<file path="src/rtl/conbus_rr.sv">
// Wishbone shared bus: NM masters, NS slaves, registered round-robin owner, top-bit decode,
// error termination of unmapped accesses. Define CONBUS_TIMEOUT_EN to add the stall timeout.
module conbus_rr #(
  parameter int unsigned                NM       = 4,
  parameter int unsigned                NS       = 6,
  parameter int unsigned                S_ADDR_W = 3,
  parameter logic [NS*S_ADDR_W-1:0]     S_ADDR   = {3'b110, 3'b101, 3'b100, 3'b010, 3'b001, 3'b000},
  parameter int unsigned                TIMEOUT  = 255
) (
  input  logic             sys_clk,
  input  logic             sys_rst_n,
  input  logic [NM*32-1:0] m_adr_i,
  input  logic [NM*32-1:0] m_dat_i,
  input  logic [NM*4-1:0]  m_sel_i,
  input  logic [NM*3-1:0]  m_cti_i,
  input  logic [NM-1:0]    m_we_i,
  input  logic [NM-1:0]    m_cyc_i,
  input  logic [NM-1:0]    m_stb_i,
  output logic [31:0]      m_dat_o,
  output logic [NM-1:0]    m_ack_o,
  output logic [NM-1:0]    m_err_o,
  output logic [31:0]      s_adr_o,
  output logic [31:0]      s_dat_o,
  output logic [3:0]       s_sel_o,
  output logic [2:0]       s_cti_o,
  output logic             s_we_o,
  output logic [NS-1:0]    s_cyc_o,
  output logic [NS-1:0]    s_stb_o,
  input  logic [NS*32-1:0] s_dat_i,
  input  logic [NS-1:0]    s_ack_i
);

  localparam int unsigned OW = (NM > 1) ? $clog2(NM) : 1;
  localparam int unsigned SW = (NS > 1) ? $clog2(NS) : 1;

  typedef enum logic [0:0] {ST_IDLE, ST_OWNED} state_e;

  state_e        state_q, state_d;
  logic [OW-1:0] owner_q, owner_d;
  logic [OW-1:0] ptr_q, ptr_d;
  logic [NM-1:0] err_q, err_d;
  logic          blk_q, blk_d;
  logic [31:0]   err_adr_q, err_adr_d;

  // Unpacked views of the flat buses so the owner/slave muxes index by a narrow select.
  logic [31:0] m_adr_arr [NM];
  logic [31:0] m_dat_arr [NM];
  logic [3:0]  m_sel_arr [NM];
  logic [2:0]  m_cti_arr [NM];
  logic [31:0] s_dat_arr [NS];

  for (genvar g = 0; g < NM; g++) begin : g_m_split
    assign m_adr_arr[g] = m_adr_i[g*32 +: 32];
    assign m_dat_arr[g] = m_dat_i[g*32 +: 32];
    assign m_sel_arr[g] = m_sel_i[g*4 +: 4];
    assign m_cti_arr[g] = m_cti_i[g*3 +: 3];
  end

  for (genvar g = 0; g < NS; g++) begin : g_s_split
    assign s_dat_arr[g] = s_dat_i[g*32 +: 32];
  end

  logic        owned;
  logic [31:0] own_adr;
  logic        own_cyc;
  logic        own_stb;

  assign owned   = (state_q == ST_OWNED);
  assign own_adr = m_adr_arr[owner_q];
  assign own_cyc = m_cyc_i[owner_q];
  assign own_stb = m_stb_i[owner_q];

  // Slave side always carries the current (or last) owner's request.
  assign s_adr_o = own_adr;
  assign s_dat_o = m_dat_arr[owner_q];
  assign s_sel_o = m_sel_arr[owner_q];
  assign s_cti_o = m_cti_arr[owner_q];
  assign s_we_o  = m_we_i[owner_q];

  // Round-robin scan starting just above the last owner.
  logic [OW-1:0] rr_idx [NM];
  logic          gnt_found;
  logic [OW-1:0] gnt_idx;

  always_comb begin
    // NOTE: every variable gets a default before any conditional write, so no latch is inferred.
    gnt_found = 1'b0;
    gnt_idx   = ptr_q;
    for (int i = 0; i < int'(NM); i++) begin
      rr_idx[i] = OW'((int'(ptr_q) + i + 1) % int'(NM));
      if (!gnt_found && m_cyc_i[rr_idx[i]]) begin
        gnt_found = 1'b1;
        gnt_idx   = rr_idx[i];
      end
    end
  end

  // Address decode; scanning downward lets the lowest matching index win.
  logic          hit;
  logic [SW-1:0] sel;

  always_comb begin
    hit = 1'b0;
    sel = '0;
    for (int k = int'(NS) - 1; k >= 0; k--) begin
      if (own_adr[31 -: S_ADDR_W] == S_ADDR[k*S_ADDR_W +: S_ADDR_W]) begin
        hit = 1'b1;
        sel = SW'(k);
      end
    end
  end

  logic sel_ok;
  logic slv_ack;
  logic unmap_fire;
  logic same_adr;
  logic to_fire;

  assign sel_ok     = owned && hit;
  assign slv_ack    = sel_ok && own_cyc && s_ack_i[sel];
  assign same_adr   = (own_adr == err_adr_q);
  // One err per unmapped request: blocked until stb drops, the address moves or ownership ends.
  assign unmap_fire = owned && own_cyc && own_stb && !hit && !(blk_q && same_adr);

  always_comb begin
    state_d = state_q;
    owner_d = owner_q;
    ptr_d   = ptr_q;
    unique case (state_q)
      ST_IDLE: begin
        if (gnt_found) begin
          state_d = ST_OWNED;
          owner_d = gnt_idx;
          ptr_d   = gnt_idx;
        end
      end
      ST_OWNED: begin
        if (!own_cyc) state_d = ST_IDLE;
      end
      default: state_d = ST_IDLE;
    endcase
  end

  always_comb begin
    blk_d     = unmap_fire || (blk_q && owned && own_cyc && own_stb && same_adr);
    err_adr_d = unmap_fire ? own_adr : err_adr_q;
    err_d     = '0;
    if (unmap_fire || to_fire) err_d[owner_q] = 1'b1;
  end

`ifdef CONBUS_TIMEOUT_EN
  localparam int unsigned CW = $clog2(TIMEOUT + 1);

  logic [CW-1:0] cnt_q, cnt_d;

  always_comb begin
    cnt_d   = cnt_q;
    to_fire = 1'b0;
    if (!owned || !own_cyc || slv_ack || unmap_fire) begin
      cnt_d = '0;
    end else if (own_stb) begin
      if (cnt_q == CW'(TIMEOUT - 1)) begin
        to_fire = 1'b1;
        cnt_d   = '0;
      end else begin
        cnt_d = cnt_q + 1'b1;
      end
    end
  end

  always_ff @(posedge sys_clk or negedge sys_rst_n) begin
    if (!sys_rst_n) cnt_q <= '0;
    else            cnt_q <= cnt_d;
  end
`else
  assign to_fire = 1'b0;
`endif

  // NOTE: state registers use non-blocking assignments so every flop samples pre-edge values.
  always_ff @(posedge sys_clk or negedge sys_rst_n) begin
    if (!sys_rst_n) begin
      state_q   <= ST_IDLE;
      owner_q   <= '0;
      ptr_q     <= OW'(NM - 1);
      err_q     <= '0;
      blk_q     <= 1'b0;
      err_adr_q <= '0;
    end else begin
      state_q   <= state_d;
      owner_q   <= owner_d;
      ptr_q     <= ptr_d;
      err_q     <= err_d;
      blk_q     <= blk_d;
      err_adr_q <= err_adr_d;
    end
  end

  // Strobes, ack and read data route only through the decoded slave of a live owner.
  always_comb begin
    s_cyc_o = '0;
    s_stb_o = '0;
    m_ack_o = '0;
    m_dat_o = '0;
    if (sel_ok) begin
      s_cyc_o[sel]     = own_cyc;
      s_stb_o[sel]     = own_stb;
      m_ack_o[owner_q] = slv_ack;
      m_dat_o          = s_dat_arr[sel];
    end
  end

  assign m_err_o = err_q;

endmodule

</file>
<file path="config.mk">
export PLATFORM = asap7
export DESIGN_NAME = conbus_rr
export DESIGN_NICKNAME = d
export VERILOG_FILES = /design/src/rtl/conbus_rr.sv
export SDC_FILE = /design/constraint.sdc
export NUM_CORES = 1
export LEC_CHECK = 0
export BUFFER_PORTS_ARGS = -buffer_cell BUFx2_ASAP7_75t_R
export CORE_AREA = 1 1 20.5 20.7
export CORNER = TC
export CTS_CLUSTER_DIAMETER = 30
export DETAILED_ROUTE_END_ITERATION = 7
export DIE_AREA = 0 0 21.5 21.7
export PLACE_DENSITY = 0.68
export SETUP_SLACK_MARGIN = 20.0
export SLEW_MARGIN = 20
export SYNTH_ARGS = -nofsm -noshare
export SYNTH_HDL_FRONTEND = slang
export SYNTH_SLANG_ARGS = --single-unit
</file>
<file path="constraint.sdc">
# times in ps, capacitances in fF
create_clock -name sys_clk -period 1360 [get_ports sys_clk]
set_input_delay 136 -clock sys_clk [delete_from_list [all_inputs] [get_ports sys_clk]]
set_output_delay 136 -clock sys_clk [all_outputs]
set_load 5 [all_outputs]
</file>
==> impl_metrics.env, run 1 <==
export IMPL_clock_path_buffers=2
export IMPL_grt_pass1_vias=12238
export IMPL_die_w_um=21.50
export IMPL_synth_seq_cells=42
export IMPL_arrival_ps=683
export IMPL_slew_viol_final=0
export IMPL_finalCritPeriodShare_pct=60.25
export IMPL_maxClockFrequency_ghz=1.220
export IMPL_clk_latency_ps=58
export IMPL_status="complete, no violations"
export IMPL_regArea_um2=15.92
export IMPL_syn_to_final_growth_pct=37.97
export IMPL_clock_skew_ps=3.600
export IMPL_crit_type="flop to primary output"
export IMPL_hold_viol=0
export IMPL_fin_util_pct=44.41
export IMPL_die_area_um2=466.6
export IMPL_tightest_slew_ps=256.8
export IMPL_drt_iter0_markers=296
export IMPL_fin_cells=1896
export IMPL_cts_root_buf="BUFx4"
export IMPL_synth_distinct_cells=38
export IMPL_cts_setup_buffers=0
export IMPL_postSynthAreaPerCell_um2=0.1035
export IMPL_multi_input_area_um2=91.53
export IMPL_slew_headroom_pct=19.75
export IMPL_final_setup_tns_ps=0
export IMPL_fill_cells=2064
export IMPL_rsz0062_at_grt="no"
export IMPL_drt_m2_wl_mm=1.431
export IMPL_grt_usage_pct=10.89
export IMPL_cts_clk_slew_worst_paths_ps=23
export IMPL_initial_core_util_pct=32.19
export IMPL_placed_cell_area_um2=165.4
export IMPL_cp_required_ps=1224
export IMPL_cp_start_kind="flop"
export IMPL_crit_fanout=51
export IMPL_synth_flop_cell="DFFASRHQNx1"
export IMPL_grt_ovfl_total=0
export IMPL_layout_min_cycle_time_ps=819.4
export IMPL_grt_pass1_wl_mm=6.604
export IMPL_layout_drive_gt1_share_pct=61.87
export IMPL_final_area_um2=167.8
export IMPL_fin_nets=2248
export IMPL_vias=13256
export IMPL_setup_viol=0
export IMPL_grt_max_degree=131
export IMPL_wl_per_cell_um=2.361
export IMPL_synth_async_reset_ratio_pct=100.0
export IMPL_drv_cap=0
export IMPL_gp_congestion=0.6122
export IMPL_drc=0
export IMPL_yosysSeqAreaShare_pct=13.09
export IMPL_synthCells=1175
export IMPL_cts_sinks=42
export IMPL_num_rows=72
export IMPL_postRouteAntennaNets=0
export IMPL_cts_tree="done"
export IMPL_dp_hpwl_mm=3.632
export IMPL_hp_class="flop to flop"
export IMPL_crit_path_end_kind="primary output"
export IMPL_ctsResizeCount=0
export IMPL_ys_warn_count=1
export IMPL_routed_wl_mm=4.477
export IMPL_layout_commonest_cell="BUFx2"
export IMPL_wl_m3_mm=1.901
export IMPL_via_per_inst=6.992
export IMPL_numCtsBuffers=5
export IMPL_io_buffers=619
export IMPL_antenna_cells=0
export IMPL_postCtsHoldBufs=0
export IMPL_final_cell_mix="BUFx2, AND2x2, OA211x2"
export IMPL_syn_area_um2=121.7
export IMPL_io_pins=620
export IMPL_die_h_um=21.70
export IMPL_wl_m4_um=790
export IMPL_core_um2=377.9
export IMPL_first_pass_iters=4
export IMPL_dpl_cell_count=1885
export IMPL_htree_num_levels=2
## cell usage after synthesis, drive strengths merged (2+ instances only)
master / count / area share (%)
NAND2: 139 / 10
AOI211: 9 / 1.3
OA211: 141 / 14
INV: 130 / 4.7
BUF: 104 / 6.9
OR2: 49 / 3.5
AO221: 4 / 0.48
AND2: 160 / 12
OAI22: 30 / 3.6
AO22: 2 / 0.22
XOR2: 7 / 0.92
NOR2: 30 / 2.3
AOI21: 24 / 2.3
AND4: 6 / 0.50
DFFASRHQN: 42 / 13
XNOR2: 18 / 2.4
OR5: 6 / 0.58
AO211: 4 / 0.77
OA21: 55 / 4.6
AND3: 16 / 1.2
AO21: 132 / 9.5
OR3: 15 / 1.1
OR4: 2 / 0.17
OAI21: 43 / 4.1
## flip-flops by register name, indices dropped and copies added (netlist names)
register and count:
err_adr_q 32, m_err_o 4, owner_q 2, ptr_q 2, blk_q 1, owned 1
## kinds of logic after synthesis
group / Yosys count / share of synthesized area, %
AO/OA/AOI/OAI: 448 / 40.90
AND/OR/NAND/NOR: 425 / 31.03
buffers and inverters: 234 / 11.65
flip-flops: 42 / 13.09
XOR/XNOR: 25 / 3.296
other: 1 / 0.03595
## critical path, stage by stage, from the launching register on
cell,delay [ps]
DFFASRHQNx1,71
BUFx3,37
BUFx16f,31
AND2x2,33
AO211x2,29
NAND2x1,40
INVx1,41
AOI22x1,90
BUFx3,89
OAI21x1,31
OA211x2,45
BUFx2,30
## final cells by class
class	instances	area share (%)
Inverter	130	3.423
Clock buffer	7	0.5473
Tie cell	42	1.095
Sequential cell	42	9.486
Tap cell	144	2.502
Timing Repair Buffer	633	28.41
Multi-Input combinational cell	898	54.53
## layer usage
metal	vias up	share of wire (%)	GRT usage, %
M2	6659	32	23.21
M7	-	0	0
M1	5119	-	-
M4	340	18	5.966
M6	0	0	0
M3	1138	42	19.63
M5	0	7.9	5.024
## worst paths after layout
| check | depth (start not counted) | start | endpoint | slack (ps) |
|---|---|---|---|---|
| min in group asynchronous | 1 | sys_rst_n | err_adr_q[15] | 109 |
| worst min register to register | 1 | err_adr_q[16] | err_adr_q[16] | 57 |
| worst max-delay path | 11 | owner_q[1] | m_dat_o[25] | 541 |
| max in group asynchronous | 1 | sys_rst_n | ptr_q[0] | 1160 |
| worst min-delay path | 1 | err_adr_q[16] | err_adr_q[16] | 57 |
| worst max register to register | 12 | owner_q[1] | m_err_o[0] | 674 |
## per-stage QoR
stage	hold slack, ps	worst slack (ps)
CTS	56.80	509.6
finish	57.39	540.6
global route	58.49	539.5
global placement	57.02	593.0
detailed placement	57.56	575.9
floorplan	55.16	786.6
Power of run 1 is left out: the tool's default activity adds up to more than one toggle a clock period on the data nets, which glitch-free logic cannot reach.
==> run 2, diff against run 1 <==
PLACE_DENSITY = 0.71   (was 0.68)
clock period = 660 ps   (was 1360 ps; I/O delays follow)
==> impl_metrics.env, run 2 (synthesis results as in run 1) <==
export IMPL_status="complete, no violations"
export IMPL_vias=13264
export IMPL_io_pins=620
export IMPL_wl_m3_mm=1.938
export IMPL_final_setup_tns_ps=0
export IMPL_fill_cells=1997
export IMPL_ir_drop_uv=6004
export IMPL_largest_reg_flops=32
export IMPL_first_pass_iters=4
export IMPL_drv_cap=0
export IMPL_hold_slack_ps=37.75
export IMPL_postRouteAntennaNets=0
export IMPL_cts_sinks=42
export IMPL_core_um2=377.9
export IMPL_antenna_cells=0
export IMPL_dp_slack_ps=101.7
export IMPL_clock_skew_ps=3.564
export IMPL_clock_path_buffers=2
export IMPL_arrival_ps=656
export IMPL_cts_root_buf="BUFx4"
export IMPL_fin_cells=1903
export IMPL_dpl_cell_count=1893
export IMPL_power_leakage_nw=133.9
export IMPL_syn_to_final_growth_pct=38.15
export IMPL_tightest_slew_ps=247.9
export IMPL_drc=0
export IMPL_die_w_um=21.50
export IMPL_layout_min_cycle_time_ps=620.7
export IMPL_cts_clk_slew_worst_paths_ps=25
export IMPL_via_per_inst=6.970
export IMPL_grt_pass1_vias=12383
export IMPL_initial_core_util_pct=32.19
export IMPL_cp_start_kind="flop"
export IMPL_hold_viol=0
export IMPL_finalCritPeriodShare_pct=94.05
export IMPL_num_rows=72
export IMPL_layout_setup_ws_ps=39.25
export IMPL_largest_register="err_adr_q"
export IMPL_die_h_um=21.70
export IMPL_slew_viol_final=0
export IMPL_worstRegToRegCells=9
export IMPL_wl_m4_um=847
export IMPL_placed_cell_area_um2=166.5
export IMPL_rsz0062_at_grt="no"
export IMPL_hp_class="input port to async pin"
export IMPL_powerDensity_nw_per_um2=13320
export IMPL_grt_usage_pct=11.06
export IMPL_layout_commonest_cell="BUFx2"
export IMPL_dp_hpwl_mm=3.738
export IMPL_crit_type="flop to flop"
export IMPL_numCtsBuffers=5
export IMPL_routed_wl_mm=4.568
export IMPL_slew_headroom_pct=22.53
export IMPL_grt_max_degree=97
export IMPL_wl_per_cell_um=2.400
export IMPL_fin_nets=2254
export IMPL_postCtsHoldBufs=0
export IMPL_gp_congestion=0.6068
export IMPL_crit_path_end_kind="flop"
export IMPL_cts_tree="done"
export IMPL_die_area_um2=466.6
export IMPL_io_buffers=619
export IMPL_crit_fanout=77
export IMPL_final_area_um2=168.1
export IMPL_clk_latency_ps=57
export IMPL_layout_drive_gt1_share_pct=62.02
export IMPL_grt_ovfl_total=0
export IMPL_drt_m2_wl_mm=1.426
export IMPL_drt_iter0_markers=376
export IMPL_maxClockFrequency_ghz=1.611
export IMPL_setup_viol=0
export IMPL_cp_required_ps=696
export IMPL_final_cell_mix="BUFx2, AND2x2, OA211x2"
export IMPL_grt_pass1_wl_mm=6.710
export IMPL_htree_num_levels=2
-- run 2: repair_timing --
action                     4_1_cts  5_1_grt
setup endpoints to repair        0       15
setup buffers                    0        1
gates resized for setup          0        0
-- run 2: area by class of cell --
class	count	area [um2]	share of cell area, %
Tie cell	42	1.837	1.093
Tap cell	144	4.199	2.498
Sequential cell	42	15.92	9.473
Multi-Input combinational cell	898	91.53	54.46
Inverter	130	5.745	3.418
Timing Repair Buffer	639	47.87	28.48
Clock buffer	8	0.9623	0.5726
-- run 2: power breakdown --
| part | switching (W) | internal [W] |
|---|---|---|
| registers | 0.0000395 | 0.000123 |
| logic | 0.00111 | 0.000914 |
| clock network | 0.0000256 | 0.0000266 |
| total | 0.00118 | 0.00106 |
-- run 2: final timing paths --
path                          startpoint            end  slack (ps)
setup / recovery              owner_q[0]  err_adr_q[22]          39
hold / removal                 sys_rst_n  err_adr_q[15]          38
setup reg to reg              owner_q[0]  err_adr_q[22]          39
hold reg to reg            err_adr_q[16]  err_adr_q[16]          57
max in group asynchronous      sys_rst_n       ptr_q[1]         524
min in group sys_clk       err_adr_q[16]  err_adr_q[16]          57
-- run 2: per-layer routing --
| metal | up-vias | share of wire, % | track usage [%] |
|---|---|---|---|
| M1 | 5132 | - | - |
| M2 | 6652 | 31 | 23.26 |
| M3 | 1154 | 42 | 20.31 |
| M4 | 326 | 19 | 6.116 |
| M5 | 0 | 7.8 | 4.904 |
| M6 | 0 | 0 | 0 |
| M7 | - | 0 | 0 |
-- run 2: through the flow --
stage	utilization, %	power [W]
floorplan	-	0.001843
global placement	44.06	0.002157
detailed placement	44.06	0.002169
CTS	44.32	0.002223
global route	44.47	0.002318
finish	44.47	0.002239
-- run 2: worst max-delay path, cell delays in order, from the launching register on --
cell and delay (ps):
DFFASRHQNx1 72, BUFx10 37, BUFx24 34, OA211x2 93
NOR2x2 18, XNOR2x2 38, OR5x1 46, OR5x1 54
OA21x2 101, OAI22x1 35
Note: power is estimated with default switching activity, not from simulation.
==> run 3, diff against run 2 <==
GPL_TIMING_DRIVEN = 0   (was unset)
==> impl_metrics.env, run 3 (synthesis results as in run 1) <==
export IMPL_arrival_ps=550
export IMPL_drc=0
export IMPL_cts_root_buf="BUFx4"
export IMPL_critPathLaunch="owner_q[1]"
export IMPL_die_area_um2=466.6
export IMPL_numCtsBuffers=5
export IMPL_via_per_inst=7.134
export IMPL_die_h_um=21.70
export IMPL_clk_latency_ps=60
export IMPL_cpMostUsedCell="OA211x2"
export IMPL_wl_per_cell_um=2.652
export IMPL_setup_viol=0
export IMPL_crit_fanout=10
export IMPL_grt_ovfl_total=0
export IMPL_layout_setup_ws_ps=43.76
export IMPL_slew_headroom_pct=35.16
export IMPL_grt_pass1_vias=13404
export IMPL_largest_reg_flops=32
export IMPL_layout_drive_gt1_share_pct=63.71
export IMPL_layout_commonest_cell="BUFx2"
export IMPL_rr_startpoint="owner_q[1]"
export IMPL_clock_skew_ps=4.765
export IMPL_htree_num_levels=2
export IMPL_fill_cells=2138
export IMPL_crit_chain="BUFx6f -> INVx3 -> BUFx3 -> AOI211x1 -> OA211x2 -> OAI21x1 -> BUFx2 -> BUFx3 -> NAND2x1 -> OA211x2 -> OAI21x1 -> OA211x2 -> BUFx2"
export IMPL_cp_required_ps=594
export IMPL_io_buffers=619
export IMPL_grt_pass1_wl_mm=7.609
export IMPL_crit_type="flop to primary output"
export IMPL_syn_to_final_growth_pct=43.12
export IMPL_cts_sinks=42
export IMPL_multi_input_area_um2=91.52
export IMPL_fin_nets=2341
export IMPL_worstRegToRegCells=13
export IMPL_reg2reg_to="err_adr_q[22]"
export IMPL_gp_congestion=0.6317
export IMPL_cp_depth=13
export IMPL_cts_tree="done"
export IMPL_crit_end="m_dat_o[31]"
export IMPL_largest_register="err_adr_q"
export IMPL_cp_start_kind="flop"
export IMPL_grt_usage_pct=12.95
export IMPL_grt_max_degree=43
export IMPL_vias=14197
export IMPL_slew_viol_final=0
export IMPL_final_cell_mix="BUFx2, AND2x2, OA211x2"
export IMPL_cts_clk_slew_worst_paths_ps=30
export IMPL_clock_path_buffers=2
export IMPL_wl_m3_mm=2.288
export IMPL_die_w_um=21.50
export IMPL_antenna_cells=0
export IMPL_core_um2=377.9
export IMPL_postRouteAntennaNets=0
export IMPL_hold_viol=0
export IMPL_first_pass_iters=4
export IMPL_rsz0062_at_grt="no"
export IMPL_drt_iter0_markers=231
export IMPL_io_pins=620
export IMPL_regArea_um2=15.92
export IMPL_max_stage_delay_ps=71
export IMPL_routed_wl_mm=5.277
export IMPL_tightest_slew_ps=207.5
export IMPL_drt_m2_wl_mm=1.650
export IMPL_worst_r2r_setup_slack_ps=177
export IMPL_postCtsHoldBufs=0
export IMPL_crit_family="buffers and inverters"
export IMPL_path_buf_inv=6
export IMPL_crit_path_end_kind="primary output"
export IMPL_dp_slack_ps=74.83
export IMPL_dp_hpwl_mm=4.479
export IMPL_initial_core_util_pct=32.19
export IMPL_num_rows=72
export IMPL_final_setup_tns_ps=0
export IMPL_wl_m4_um=942
export IMPL_maxClockFrequency_ghz=1.623
export IMPL_drv_cap=0
export IMPL_status="complete, no violations"
export IMPL_hp_class="input port to async pin"
export IMPL_critPathSlowestCell="DFFASRHQNx1"
export IMPL_top_layer_used="M5"
export IMPL_finalCritPeriodShare_pct=93.37
export IMPL_layout_min_cycle_time_ps=616.2
## run 3: area by class of cell
class                      count  share of cell area [%]
multi-input combinational    898                   52.56
inverter                     130                   3.291
tie                           42                   1.055
tap                          144                   2.412
clock buffer                   5                  0.2931
clock inverter                 3                  0.2847
timing repair buffer         622                   26.07
sequential                    42                   9.144
buffer                       104                   4.890
## run 3: routing by layer
layer  vias up  track usage [%]
M5           0            5.528
M6           0                0
M2        7123            27.20
M7           -                0
M3        1411            24.63
M1        5306                -
M4         357            6.301
## run 3: worst min path at each step
stage,to,slack (ps),start,depth (start not counted)
final,err_adr_q[15],37,sys_rst_n,1
after global routing,err_adr_q[15],37,sys_rst_n,1
after detailed placement,err_adr_q[12],57,err_adr_q[12],1
after CTS,err_adr_q[1],41,sys_rst_n,1
after floorplan,ptr_q[0],39,sys_rst_n,0
after global placement,err_adr_q[12],57,err_adr_q[12],1
## run 3: repair_timing
item | CTS | global route
endpoints found under the setup margin | 31 | 31
resized for setup | 0 | 5
setup buffers | 3 | 0
## run 3: metrics by stage
step                      utilization, %  hold WS, ps  std cells  instance area [um2]
final                              46.07        36.86       1990                174.1
after global routing               46.07        36.51       1990                174.1
after CTS                          46.05        41.44       1990                174.0
after detailed placement           45.72        56.95       1979                172.8
after global placement             45.72        56.72       1979                172.8
after floorplan                        -        39.33       1216                123.4
Power of run 3 is left out for the same reason.
